--- config.mk ---
export PLATFORM = asap7
export DESIGN_NAME = arb_grant_fifo
export DESIGN_NICKNAME = d
export VERILOG_FILES = /design/src/rtl/arb_grant_fifo.sv
export SDC_FILE = /design/constraint.sdc
export NUM_CORES = 1
export LEC_CHECK = 0
export ABC_CLOCK_PERIOD_IN_PS = 442
export BUFFER_PORTS_ARGS = -buffer_cell BUFx2_ASAP7_75t_R
export CAP_MARGIN = 15
export CORE_MARGIN = 1
export CORE_UTILIZATION = 57
export CORNER = TC
export CTS_BUF_LIST = BUFx8_ASAP7_75t_R
export CTS_CLUSTER_SIZE = 20
export DETAILED_ROUTE_END_ITERATION = 16
export PLACE_DENSITY = 0.84
export REMOVE_ABC_BUFFERS = 1
export SLEW_MARGIN = 20
export SYNTH_ARGS = -nofsm -noshare
export SYNTH_HDL_FRONTEND = slang
export SYNTH_SLANG_ARGS = --single-unit
export TNS_END_PERCENT = 5
--- constraint.sdc ---
# times in ps, capacitances in fF
create_clock -name clock -period 442 [get_ports clock]
set_input_delay 66.3 -clock clock [delete_from_list [all_inputs] [get_ports clock]]
set_output_delay 66.3 -clock clock [all_outputs]
set_load 2 [all_outputs]
--- src/rtl/arb_grant_fifo.sv ---
// Requester-side companion of the weighted round-robin arbiter: forwards requests, accepts the
// one-hot grant winner into a DEPTH-entry FIFO, drains it downstream. Option: ARB_GRANT_FIFO_STATS_EN.
module arb_grant_fifo #(
   parameter int nReq   = 4,
   parameter int DATA_W = 32,
   parameter int DEPTH  = 4
) (
   input  logic                           clock,
   input  logic                           reset,
   input  logic [nReq-1:0]                req_valid,
   input  logic [nReq-1:0][DATA_W-1:0]    req_data,
   output logic [nReq-1:0]                req_ready,
   output logic [nReq-1:0]                request,
   output logic                           trigger,
   input  logic [nReq-1:0]                grant,
   output logic                           out_valid,
   output logic [DATA_W-1:0]              out_data,
   output logic [$clog2(nReq)-1:0]        out_src,
   input  logic                           out_ready,
   output logic                           err_grant
`ifdef ARB_GRANT_FIFO_STATS_EN
   ,
   output logic [nReq-1:0][15:0]          grant_cnt
`endif
);

   localparam int SRC_W = $clog2(nReq);
   localparam int PTR_W = $clog2(DEPTH);
   localparam int CNT_W = PTR_W + 1;
   localparam int ENT_W = SRC_W + DATA_W;

   logic [ENT_W-1:0] mem_q [DEPTH];
   logic [ENT_W-1:0] mem_d [DEPTH];
   logic [CNT_W-1:0] count_q, count_d;
   logic [PTR_W-1:0] wr_ptr_q, wr_ptr_d;
   logic [PTR_W-1:0] rd_ptr_q, rd_ptr_d;
   logic             err_q, err_d;

   logic             grant_onehot;
   logic             grant_bad;
   logic             push;
   logic             pop;
   logic             err_ev;
   logic [SRC_W-1:0] push_src;

   always_comb begin
      request      = req_valid;
      trigger      = (count_q != CNT_W'(DEPTH));
      out_valid    = (count_q != '0);
      {out_src, out_data} = mem_q[rd_ptr_q];
      err_grant    = err_q;

      grant_onehot = $onehot(grant);
      grant_bad    = |(grant & ~req_valid);
      // Handshakes never complete during reset, even though trigger may still read 1.
      push         = trigger & grant_onehot & ~grant_bad & ~reset;
      err_ev       = trigger & (|grant) & (~grant_onehot | grant_bad);
      req_ready    = push ? grant : '0;
      pop          = out_valid & out_ready;

      push_src = '0;
      for (int i = 0; i < nReq; i++) begin
         if (grant[i]) push_src = SRC_W'(i);
      end

      mem_d = mem_q;
      if (push) mem_d[wr_ptr_q] = {push_src, req_data[push_src]};

      wr_ptr_d = wr_ptr_q + PTR_W'(push);
      rd_ptr_d = rd_ptr_q + PTR_W'(pop);
      case ({push, pop})
         2'b10:   count_d = count_q + 1'b1;
         2'b01:   count_d = count_q - 1'b1;
         default: count_d = count_q;
      endcase
      err_d = err_q | err_ev;
   end

   always_ff @(posedge clock) begin
      if (reset) begin
         count_q  <= '0;
         wr_ptr_q <= '0;
         rd_ptr_q <= '0;
         err_q    <= 1'b0;
      end else begin
         count_q  <= count_d;
         wr_ptr_q <= wr_ptr_d;
         rd_ptr_q <= rd_ptr_d;
         err_q    <= err_d;
      end
   end

   // Storage is qualified by count, so it needs no reset.
   always_ff @(posedge clock) begin
      mem_q <= mem_d;
   end

`ifdef ARB_GRANT_FIFO_STATS_EN
   logic [nReq-1:0][15:0] grant_cnt_q, grant_cnt_d;

   always_comb begin
      grant_cnt_d = grant_cnt_q;
      for (int i = 0; i < nReq; i++) begin
         if (push && grant[i] && grant_cnt_q[i] != 16'hFFFF)
            grant_cnt_d[i] = grant_cnt_q[i] + 16'd1;
      end
      grant_cnt = grant_cnt_q;
   end

   always_ff @(posedge clock) begin
      if (reset) grant_cnt_q <= '0;
      else       grant_cnt_q <= grant_cnt_d;
   end
`endif

   a_no_push_full: assert property (@(posedge clock) disable iff (reset)
      !(push && count_q == CNT_W'(DEPTH)));
   a_no_pop_empty: assert property (@(posedge clock) disable iff (reset)
      !(pop && count_q == '0));

endmodule

=== Word-level counts from Yosys, hierarchy flattened ===
Index checks and enable logic that the tools add are counted.

* Add/sub/neg operators: 7
* Multiply operators: 0
* Div/mod/pow operators: 0
* Order comparisons: 4
* Eq/ne operators: 4
* Shift operators: 0
* Multiplexer cells: 13
* Bitwise gates (word level): 15
* Reduce and logical (&&, ||, !) cells: 5

{| class="wikitable"
|+ Operator list
! cell !! count
|-
| 136-bit bitwise mux || 1
|-
| 34-bit 2-to-1 mux || 3
|-
| 34-bit binary-select mux with 2-bit select || 1
|-
| 34-bit demux with 2-bit select || 1
|-
| 32-bit binary-select mux with 2-bit select || 1
|-
| 32-bit 2-to-1 mux || 1
|-
| 4-bit OR reduction || 2
|-
| 1-bit bitwise AND || 6
|-
| 3-bit >= comparator (second input constant) || 2
|-
| 2-bit inverter with 3-bit output || 2
|-
| 3-bit one-hot mux with 2 select lines || 1
|-
| 1-bit by 1-bit adder with 2-bit output || 2
|-
| 2-bit by 1-bit adder with 2-bit output || 2
|-
| 4-bit bitwise AND || 1
|-
| 2-bit 2-to-1 mux || 2
|-
| 4-bit 2-to-1 mux || 1
|-
| 4-bit inverter || 1
|-
| 2-bit by 2-bit adder with 3-bit output || 1
|-
| 3-bit by 1-bit adder with 3-bit output (second input constant) || 1
|-
| 3-bit by 1-bit == test with 1-bit output (second input constant) || 1
|-
| 2-bit by 3-bit < comparator with 1-bit output (second input constant) || 1
|-
| 3-bit by 1-bit < comparator with 1-bit output (second input constant) || 1
|-
| 3-bit inequality test (second input constant) || 1
|-
| 1-bit inverter || 3
|-
| 8 further kinds || 9
|}

* Bits in registers: 144
* Latch bits: 0
* RAM bits: 0
* ROM bits: 0
* Input bits: 139
* Output and inout bits: 45
* Memories kept: 0

=== Longest topological paths before layout ===
Gate-level depths: netlist of the first run.

* Word-level depth: 8
* Depth in mapped cells: 9

=== Least setup slack after synthesis of the first run ===
No wires, ideal clock.

* Path type: input to register
* From: in grant[1]
* To: reg mem_q[66] (netlist name)
* Setup time: 18.0 ps
* Data arrival time: 282.5 ps
* Path slack: 141.5 ps
* Stages on the path: 8
* Buffers on the path: 3
* Cells stage by stage: BUFx3 -> OR4x1 -> AO31x2 -> OR4x1 -> BUFx6f -> BUFx4f -> NAND2x1 -> OA21x2

* Cells in the longest elaborated chain, start to end: 6
* Elaborated cells between the ends (all ways): 13
* Those cells by class: add/sub (2); eq/ne (1); mux (4); bitwise (5); reduce/logical (1)

{| class="wikitable"
|+ Ends and longest elaborated chain
! element !! line !! RTL
|-
| start, declared || 15 || <nowiki>input logic [nReq-1:0] grant,</nowiki>
|-
| 1-bit by 1-bit adder with 2-bit output (implied by the code) || 53 || <nowiki>grant_onehot = $onehot(grant);</nowiki>
|-
| 2-bit by 2-bit adder with 3-bit output (implied by the code) || 53 ||
|-
| 3-bit by 1-bit == test with 1-bit output || 53 ||
|-
| 1-bit bitwise AND (3 in series) || 56 || <nowiki>push = trigger & grant_onehot & ~grant_bad & ~reset;</nowiki>
|-
| end signal, assigned || 95 || <nowiki>mem_q <= mem_d;</nowiki>
|-
| end, declared || 32 || <nowiki>logic [ENT_W-1:0] mem_q [DEPTH];</nowiki>
|}

Parallel ways exist; a longest one is shown, timed or not.
A chain may end at the register's enable or synchronous reset.

=== Worst setup path in the final report of the first run ===
* From: reg rd_ptr_q[1]
* To: out out_data[9]

* Cells in the longest elaborated chain, start to end: 4

{| class="wikitable"
|+ Ends and longest elaborated chain
! element !! line !! RTL
|-
| start, declared || 36 || <nowiki>logic [PTR_W-1:0] rd_ptr_q, rd_ptr_d;</nowiki>
|-
| start signal, assigned || 88 || <nowiki>rd_ptr_q <= rd_ptr_d;</nowiki>
|-
| 2-bit inverter with 3-bit output (implied by the code) || 50 || <nowiki>{out_src, out_data} = mem_q[rd_ptr_q];</nowiki>
|-
| 34-bit binary-select mux with 2-bit select || 50 ||
|-
| 34-bit 2-to-1 mux (implied by the code) (2 in series) || 50 ||
|-
| end, declared || 17 || <nowiki>output logic [DATA_W-1:0] out_data,</nowiki>
|}

No other way between the ends. The select of a mux whose other input is x is not followed.

==> results of run 1 <==
layer usage:
metal,vias to the layer above,wire (um),track usage
M1,3224,-,-
M5,0,85,0.03249
M4,105,266,0.04340
M3,508,1017,0.1978
M2,4277,849,0.2430
M7,-,0,0
M6,0,0,0
through the flow:
| step | hold slack, ps | util | TNS, ps | instance area, um2 |
|---|---|---|---|---|
| global route | 29.33 | 0.6533 | 0 | 125.8 |
| finish | 32.17 | 0.6533 | 0 | 125.8 |
| global placement | 59.27 | 0.6307 | 0 | 121.5 |
| detailed placement | 59.77 | 0.6307 | 0 | 121.5 |
| floorplan | 57.14 | - | -21411 | 103.3 |
| CTS | 30.77 | 0.6533 | 0 | 125.8 |
path summary, 6_finish.rpt:
| kind | startpoint | to | slack (ps) | depth (start not counted) |
|---|---|---|---|---|
| setup / recovery | rd_ptr_q[1]$_SDFF_PP0_ | out_data[9] | 29 | 4 |
| setup reg to reg | count_q[2]$_SDFFE_PP0P_ | mem_q[84]$_DFFE_PP_ | 120 | 7 |
| hold / removal | reset | count_q[2]$_SDFFE_PP0P_ | 32 | 3 |
| hold reg to reg | count_q[2]$_SDFFE_PP0P_ | count_q[2]$_SDFFE_PP0P_ | 60 | 1 |
placed cells by master (no fill, tap or decap), drive strengths merged:
cell,count
AND2,41
AND3,5
AND4,1
AO21,70
AO221,1
AO222,1
AO31,1
AOI21,2
BUF,217
DFFHQN,144
INV,67
NAND2,172
NOR2,1
OA21,138
OA211,34
OA222,32
OAI21,35
OR2,37
OR3,2
OR4,8
OR5,1
XNOR2,5
critical path, stage by stage, from the launching register on:
cell and delay (ps):
DFFHQNx1_ASAP7_75t_R 55, INVx1_ASAP7_75t_R 84, OA211x2_ASAP7_75t_R 87, AO21x1_ASAP7_75t_R 27, BUFx2_ASAP7_75t_R 25
logic make-up (layout without fill, tap and decap cells):
| kind of cell | after synthesis | after routing |
|---|---|---|
| compound gates | 314 | 314 |
| simple gates | 268 | 268 |
| flops | 144 | 144 |
| buf+inv | 128 | 284 |
| xor+xnor | 5 | 5 |
where the power goes:
part	switching (mW)	leakage (nW)	internal, mW
combinational	0.203	86.7	0.237
sequential	0.0386	31.3	0.465
clock	0.162	5.72	0.148
area by class of cell:
type / instances / area, um2
clock buffer: 17 / 2.974
clock inverter: 15 / 1.385
inverter: 52 / 2.304
timing repair buffer: 200 / 15.12
sequential: 144 / 42.02
tap: 102 / 2.974
fill: 1030 / 66.76
multi-input combinational: 587 / 59.05
state kept, by name, indices dropped and copies added, names as in the netlist:
register,cells
rd_ptr_q,2
count_q,3
wr_ptr_q,2
mem_q,136
err_grant,1
==> tab_implementation.tex, run 1 <==
\begin{tabular}{lr}
\hline
Metric & Value \\
\hline
\multicolumn{2}{l}{\textbf{Synthesis}} \\
\quad Main combinational cell family by area after synthesis & compound AO/OA/AOI/OAI gates \\
\quad Mapped Area & 112.0 um2 \\
\quad Synthesized area per cell & 0.1304 um2 \\
\quad Synth cell types & 27 \\
\quad Flip-flop and latch count after synthesis & 144 \\
\quad Most common cell in the synthesized netlist & NAND2x1\_ASAP7\_75t\_R \\
\quad Area fraction of the dominant cell type after synthesis & 0.3749 \\
\quad Share of synthesized cell area in full adder, half adder and majority cells & 0 \\
\quad Async set or reset register ratio after synthesis & 0 \\
\quad Most instantiated cells after synthesis & 172 x NAND2x1\_ASAP7\_75t\_R, 144 x DFFHQNx1\_ASAP7\_75t\_R, 138 x OA21x2\_ASAP7\_75t\_R \\
\quad Syn Inst Count & 859 \\
\quad Cells taking the most area after synthesis & DFFHQNx1\_ASAP7\_75t\_R 37\%, NAND2x1\_ASAP7\_75t\_R 13\%, OA21x2\_ASAP7\_75t\_R 13\%, AO21x1\_ASAP7\_75t\_R 5.5\%, OA222x2\_ASAP7\_75t\_R 5.0\% \\
\quad Simple-gate share of the synthesized area & 0.2107 \\
\quad Area fraction in compound gates after synthesis & 0.3093 \\
\quad Sequential cell area fraction in the yosys report & 0.3749 \\
\quad Synth area leader & DFFHQNx1\_ASAP7\_75t\_R \\
\quad Share of the synthesized netlist area taken by xor and xnor gates & 0.007159 \\
\quad Yosys warning total & 1 \\
\quad Top\_reg\_cell synth & DFFHQNx1\_ASAP7\_75t\_R \\
\multicolumn{2}{l}{\textbf{Global routing}} \\
\quad First-pass GRT wire length & 3560 um \\
\quad Overflow after GRT & 0 \\
\quad Overall routing resource usage & 0.1054 \\
\quad Number of global-route vias before repair & 7,578 \\
\quad Largest net degree at the start of global routing & 104 \\
\multicolumn{2}{l}{\textbf{Layout}} \\
\quad Post-synthesis to final-layout area growth & 12.33\% \\
\quad Antenna Diode Count & 0 \\
\quad Final-stage net count & 1,141 \\
\quad Share of cells above drive strength 1 & 0.5163 \\
\quad Final non-filler cell total & 1,117 \\
\multicolumn{2}{l}{\textbf{Setup path}} \\
\quad Setup crit start kind & flip-flop \\
\quad Critical Path AT & 346 ps \\
\quad Required time of the worst setup path & 376 ps \\
\quad Type of the worst setup path & flip-flop to primary output \\
\quad Worst Path Max Fanout & 34 \\
\quad Endpoint class of the critical path & primary output \\
\multicolumn{2}{l}{\textbf{Routing}} \\
\quad Vias & 8,114 \\
\quad Detailed-router iteration count before antenna repair & 4 \\
\quad Starting DRC count in detailed routing & 185 \\
\quad Post-DR vias/cell & 7.264 \\
\quad DRC & 0 \\
\quad Aggregate routed wire length & 2219 um \\
\quad Routed length per instance & 1.987 um \\
\quad Number of routed nets with antenna violations & 0 \\
\multicolumn{2}{l}{\textbf{Die}} \\
\quad Starting density of the core & 0.5816 \\
\quad Die Footprint & 256.6 um2 \\
\quad DIE HEIGHT & 16.02 um \\
\quad Count of pins on the block boundary & 184 \\
\quad \# rows & 51 \\
\quad Die X-Extent & 16.02 um \\
\quad Core area & 192.6 um2 \\
\multicolumn{2}{l}{\textbf{STA}} \\
\quad Slack of the critical path & 29.46 ps \\
\quad Unrepaired setup endpoints after global routing & false \\
\quad Worst slew pin tran & 223.1 ps \\
\quad Maximum frequency from static timing analysis & 2.424 GHz \\
\quad Final Setup Violations & 0 \\
\quad Hold Vio Cnt, Final & 0 \\
\quad Tcrit/Tclk final & 0.9333 \\
\quad Final Slew Violations & 0 \\
\quad Post-layout minimum cycle time & 412.5 ps \\
\quad Worst-case headroom to the max-slew limit & 0.3027 \\
\quad Clock Skew & 6.001 ps \\
\multicolumn{2}{l}{\textbf{Pwr}} \\
\quad Total Power & 1.253 mW \\
\quad Largest vdd supply drop & 3.187 mV \\
\quad Leakage power total & 123.7 nW \\
\quad Pwr per Cell Area & 9960 nW/um2 \\
\multicolumn{2}{l}{\textbf{Worst hold path}} \\
\quad Kind of path behind the tightest hold check & input port to flip-flop \\
\multicolumn{2}{l}{\textbf{Clock network}} \\
\quad TritonCTS Buffers & 17 \\
\quad Largest buffer count on any clock path & 2 \\
\quad Clock H-tree levels & 4 \\
\quad Total setup buffers inserted after CTS & 0 \\
\quad Clock-pin slew reported for the worst setup and hold paths after clock tree synthesis & 17 ps \\
\quad CTS tree & built \\
\quad Cells resized by post-CTS repair & 0 \\
\quad Clock latency of the later-clocked register in the worst-skew pair & 65 ps \\
\quad Sink Count & 144 \\
\quad Hold bufs inserted after CTS & 0 \\
\quad CTS Root Cell & BUFx8\_ASAP7\_75t\_R \\
\multicolumn{2}{l}{\textbf{Job}} \\
\quad Number of max-cap violations & 0 \\
\multicolumn{2}{l}{\textbf{Placement}} \\
\quad HPWL after detailed placement & 1479 um \\
\quad Port Buffers & 183 \\
\quad Total instance count after detailed placement & 1,085 \\
\quad Setup Slack @ Placement & 41.71 ps \\
\quad Gpl congestion & 0.5432 \\
\multicolumn{2}{l}{\textbf{Run status}} \\
\quad Result of the run & finished clean \\
\hline
\end{tabular}
No activity file was read; power rests on OpenSTA's default activity.
==> run 2, diff against run 1 <==
--- a/config.mk
+++ b/config.mk
@@ -11,7 +11,6 @@
 export CORE_MARGIN = 1
 export CORE_UTILIZATION = 57
 export CORNER = TC
-export CTS_BUF_LIST = BUFx8_ASAP7_75t_R
 export CTS_CLUSTER_SIZE = 20
 export DETAILED_ROUTE_END_ITERATION = 16
 export PLACE_DENSITY = 0.84
==> run 2 against run 1 <==
- global-route usage grew 0.069 points
- utilization grew 1.2 points
- wire length grew 1.0%
- total power grew 12%
- critical endpoint is now out_data[20]
- hold slack lost 21 ps
- clock-buffer cell count grew 6
- sequential share of layout area shrank 0.60 points
- clock power grew 48%
- via count grew 0.46%
- die area is the same
- combinational power is essentially flat
==> tab_implementation.tex, run 2 (synthesis gave the netlist of run 1 again) <==
\begin{tabular}{lr}
\hline
Metric & Value \\
\hline
\multicolumn{2}{l}{\textbf{Die}} \\
\quad \# rows & 51 (unchanged) \\
\quad Die Footprint & 256.6 um2 (unchanged) \\
\quad Die X-Extent & 16.02 um (unchanged) \\
\quad Core area & 192.6 um2 (unchanged) \\
\quad Count of pins on the block boundary & 184 (unchanged) \\
\quad Starting density of the core & 0.5816 (unchanged) \\
\quad DIE HEIGHT & 16.02 um (unchanged) \\
\multicolumn{2}{l}{\textbf{Clock network}} \\
\quad CTS tree & built \\
\quad Hold bufs inserted after CTS & 0 (unchanged) \\
\quad Clock H-tree levels & 4 (unchanged) \\
\quad TritonCTS Buffers & 17 (unchanged) \\
\quad Clock latency of the later-clocked register in the worst-skew pair & 86 ps (+21 ps) \\
\quad Sink Count & 144 (unchanged) \\
\quad CTS Root Cell & BUFx4\_ASAP7\_75t\_R \\
\quad Clock-pin slew reported for the worst setup and hold paths after clock tree synthesis & 16 ps (about the same) \\
\quad Largest buffer count on any clock path & 2 (unchanged) \\
\multicolumn{2}{l}{\textbf{STA}} \\
\quad Unrepaired setup endpoints after global routing & false \\
\quad Final Setup Violations & 0 (unchanged) \\
\quad Maximum frequency from static timing analysis & 2.355 GHz (-2.9\%) \\
\quad Worst-case headroom to the max-slew limit & 0.4209 (+0.1181) \\
\quad Final Slew Violations & 0 (unchanged) \\
\quad Post-layout minimum cycle time & 424.6 ps (+12.11 ps) \\
\quad Clock Skew & 7.562 ps (+1.561 ps) \\
\quad Hold Vio Cnt, Final & 0 (unchanged) \\
\quad Setup TNS after final layout & 0 ps (unchanged) \\
\quad Worst slew pin tran & 185.3 ps (-37.80 ps) \\
\quad Slack of the critical path & 17.36 ps (-12.11 ps) \\
\quad Tcrit/Tclk final & 0.9607 (+0.02739) \\
\multicolumn{2}{l}{\textbf{Pwr}} \\
\quad Sequential group share of total power & 0.359 (-0.043) \\
\quad Leakage power total & 128.0 nW (+3.5\%) \\
\quad Largest vdd supply drop & 3.507 mV (+10\%) \\
\quad Switching part of the total & 0.2921 (-0.02981) \\
\quad Total Power & 1.405 mW (+12\%) \\
\quad Switching component of the power & 0.4103 mW (+1.7\%) \\
\quad Internal power & 0.9945 mW (+17\%) \\
\quad Pwr per Cell Area & 10,970 nW/um2 (+10\%) \\
\quad Clock share of power & 0.327 (+0.080) \\
\quad Combinational share of power & 0.314 (-0.037) \\
\multicolumn{2}{l}{\textbf{Setup path}} \\
\quad Crit path launch & rd\_ptr\_q[0]\$\_SDFF\_PP0\_ \\
\quad Setup crit start kind & flip-flop \\
\quad Endpoint class of the critical path & primary output \\
\quad Type of the worst setup path & flip-flop to primary output \\
\quad Critical Path AT & 358 ps (+12 ps) \\
\quad Required time of the worst setup path & 376 ps (about the same) \\
\quad Beginning of the worst register-to-register path & count\_q[2]\$\_SDFFE\_PP0P\_ \\
\quad Worst Path Max Fanout & 103 (+200\%) \\
\multicolumn{2}{l}{\textbf{Layout}} \\
\quad Highest-count cells in the layout ignoring fill and taps & 183 x BUFx2\_ASAP7\_75t\_R, 172 x NAND2x1\_ASAP7\_75t\_R, 143 x DFFHQNx1\_ASAP7\_75t\_R, 138 x OA21x2\_ASAP7\_75t\_R, 70 x AO21x1\_ASAP7\_75t\_R \\
\quad Final non-filler cell total & 1,117 (unchanged) \\
\quad Max reg flops & 136 (unchanged) \\
\quad Share of cells above drive strength 1 & 0.5172 (+0.0009852) \\
\quad Most common library cell in the layout ignoring fill and taps & BUFx2\_ASAP7\_75t\_R \\
\quad Post-synthesis to final-layout area growth & 14.38\% \\
\quad Antenna Diode Count & 0 (unchanged) \\
\quad Final-stage net count & 1,141 (unchanged) \\
\quad Largest registers & mem\_q: 136 flops, count\_q: 3 flops \\
\quad Register bank with the most flops & mem\_q \\
\quad Area of all placed cells without fillers & 128.1 um2 (+1.8\%) \\
\multicolumn{2}{l}{\textbf{Placement}} \\
\quad Setup Slack @ Placement & 41.71 ps (unchanged) \\
\quad Total instance count after detailed placement & 1,085 (unchanged) \\
\quad Port Buffers & 183 (unchanged) \\
\quad Post-Place Cell Area & 121.5 um2 (unchanged) \\
\quad Gpl congestion & 0.5432 (unchanged) \\
\quad HPWL after detailed placement & 1479 um (unchanged) \\
\multicolumn{2}{l}{\textbf{Global routing}} \\
\quad Largest net degree at the start of global routing & 104 (unchanged) \\
\quad Number of global-route vias before repair & 7,615 (+0.49\%) \\
\quad First-pass GRT wire length & 3577 um (+0.48\%) \\
\quad Overall routing resource usage & 0.1061 (+0.0006924) \\
\quad Overflow after GRT & 0 (unchanged) \\
\multicolumn{2}{l}{\textbf{Routing}} \\
\quad DRC & 0 (unchanged) \\
\quad Detailed-router iteration count before antenna repair & 4 (unchanged) \\
\quad Starting DRC count in detailed routing & 198 (+7.0\%) \\
\quad Routed length per instance & 2.007 um (+1.0\%) \\
\quad Vias & 8,151 (+0.46\%) \\
\quad Aggregate routed wire length & 2242 um (+1.0\%) \\
\quad Number of routed nets with antenna violations & 0 (unchanged) \\
\quad Post-DR vias/cell & 7.297 (+0.46\%) \\
\multicolumn{2}{l}{\textbf{Worst hold path}} \\
\quad Hold path start & reset \\
\quad Kind of path behind the tightest hold check & input port to flip-flop \\
\multicolumn{2}{l}{\textbf{Job}} \\
\quad Number of max-cap violations & 0 (unchanged) \\
\multicolumn{2}{l}{\textbf{Run status}} \\
\quad Result of the run & finished clean \\
\hline
\end{tabular}
==> run 2: changes by cell type in the layout (fill, tap and decap cells not counted), sizes merged <==
cell | previous run | this run
BUF | 217 | 223
INV | 67 | 61
==> run 2: final timing paths <==
path                        endpoint  slack (ps)  cells after the start
min          count_q[2]$_SDFFE_PP0P_          11                      3
max                     out_data[20]          17                      5
min reg2reg  count_q[2]$_SDFFE_PP0P_          60                      1
max reg2reg      mem_q[87]$_DFFE_PP_         115                      7
==> run 2: what timing repair did <==
action | in CTS | in global routing
endpoints found under the setup margin | 0 | 34
resized for setup | 0 | 1
setup buffers | 0 | 0
==> run 2: metrics by stage <==
| step | hold slack, ps | utilization |
|---|---|---|
| finish | 11.48 | 0.6653 |
| CTS | 9.220 | 0.6652 |
| floorplan | 57.14 | - |
| global route | 6.879 | 0.6653 |
| detailed placement | 59.77 | 0.6307 |
| global placement | 59.27 | 0.6307 |
==> run 2: final cells by class <==
type	count	area, um2
Timing Repair Buffer	200	15.12
Tap cell	102	2.974
Fill cell	1004	64.46
Sequential cell	144	42.02
Multi-Input combinational cell	587	59.05
Inverter	52	2.318
Clock inverter	9	0.8894
Clock buffer	23	5.759
==> run 2: routing by layer <==
layer	up-vias	wire length, um	GRT usage
M1	3224	-	-
M2	4327	855	0.2412
M3	489	1034	0.2023
M4	111	258	0.03932
M5	0	93	0.03673
M6	0	0	0
M7	-	0	0
==> run 2: power groups by stage <==
stage          clock (mW)  combinational [mW]  sequential [mW]
3_5_place_dp            0               0.443            0.517
2_1_floorplan           0               0.310            0.535
4_1_cts             0.461               0.444            0.505
5_1_grt             0.474               0.462            0.506
6_report            0.460               0.441            0.504
3_3_place_gp            0               0.440            0.516
==> run 2: critical path: stages, from the launching register on <==
cell,delay (ps)
DFFHQNx3_ASAP7_75t_R,73
BUFx6f_ASAP7_75t_R,51
NAND2x1_ASAP7_75t_R,38
OA211x2_ASAP7_75t_R,32
AO21x1_ASAP7_75t_R,17
BUFx2_ASAP7_75t_R,22
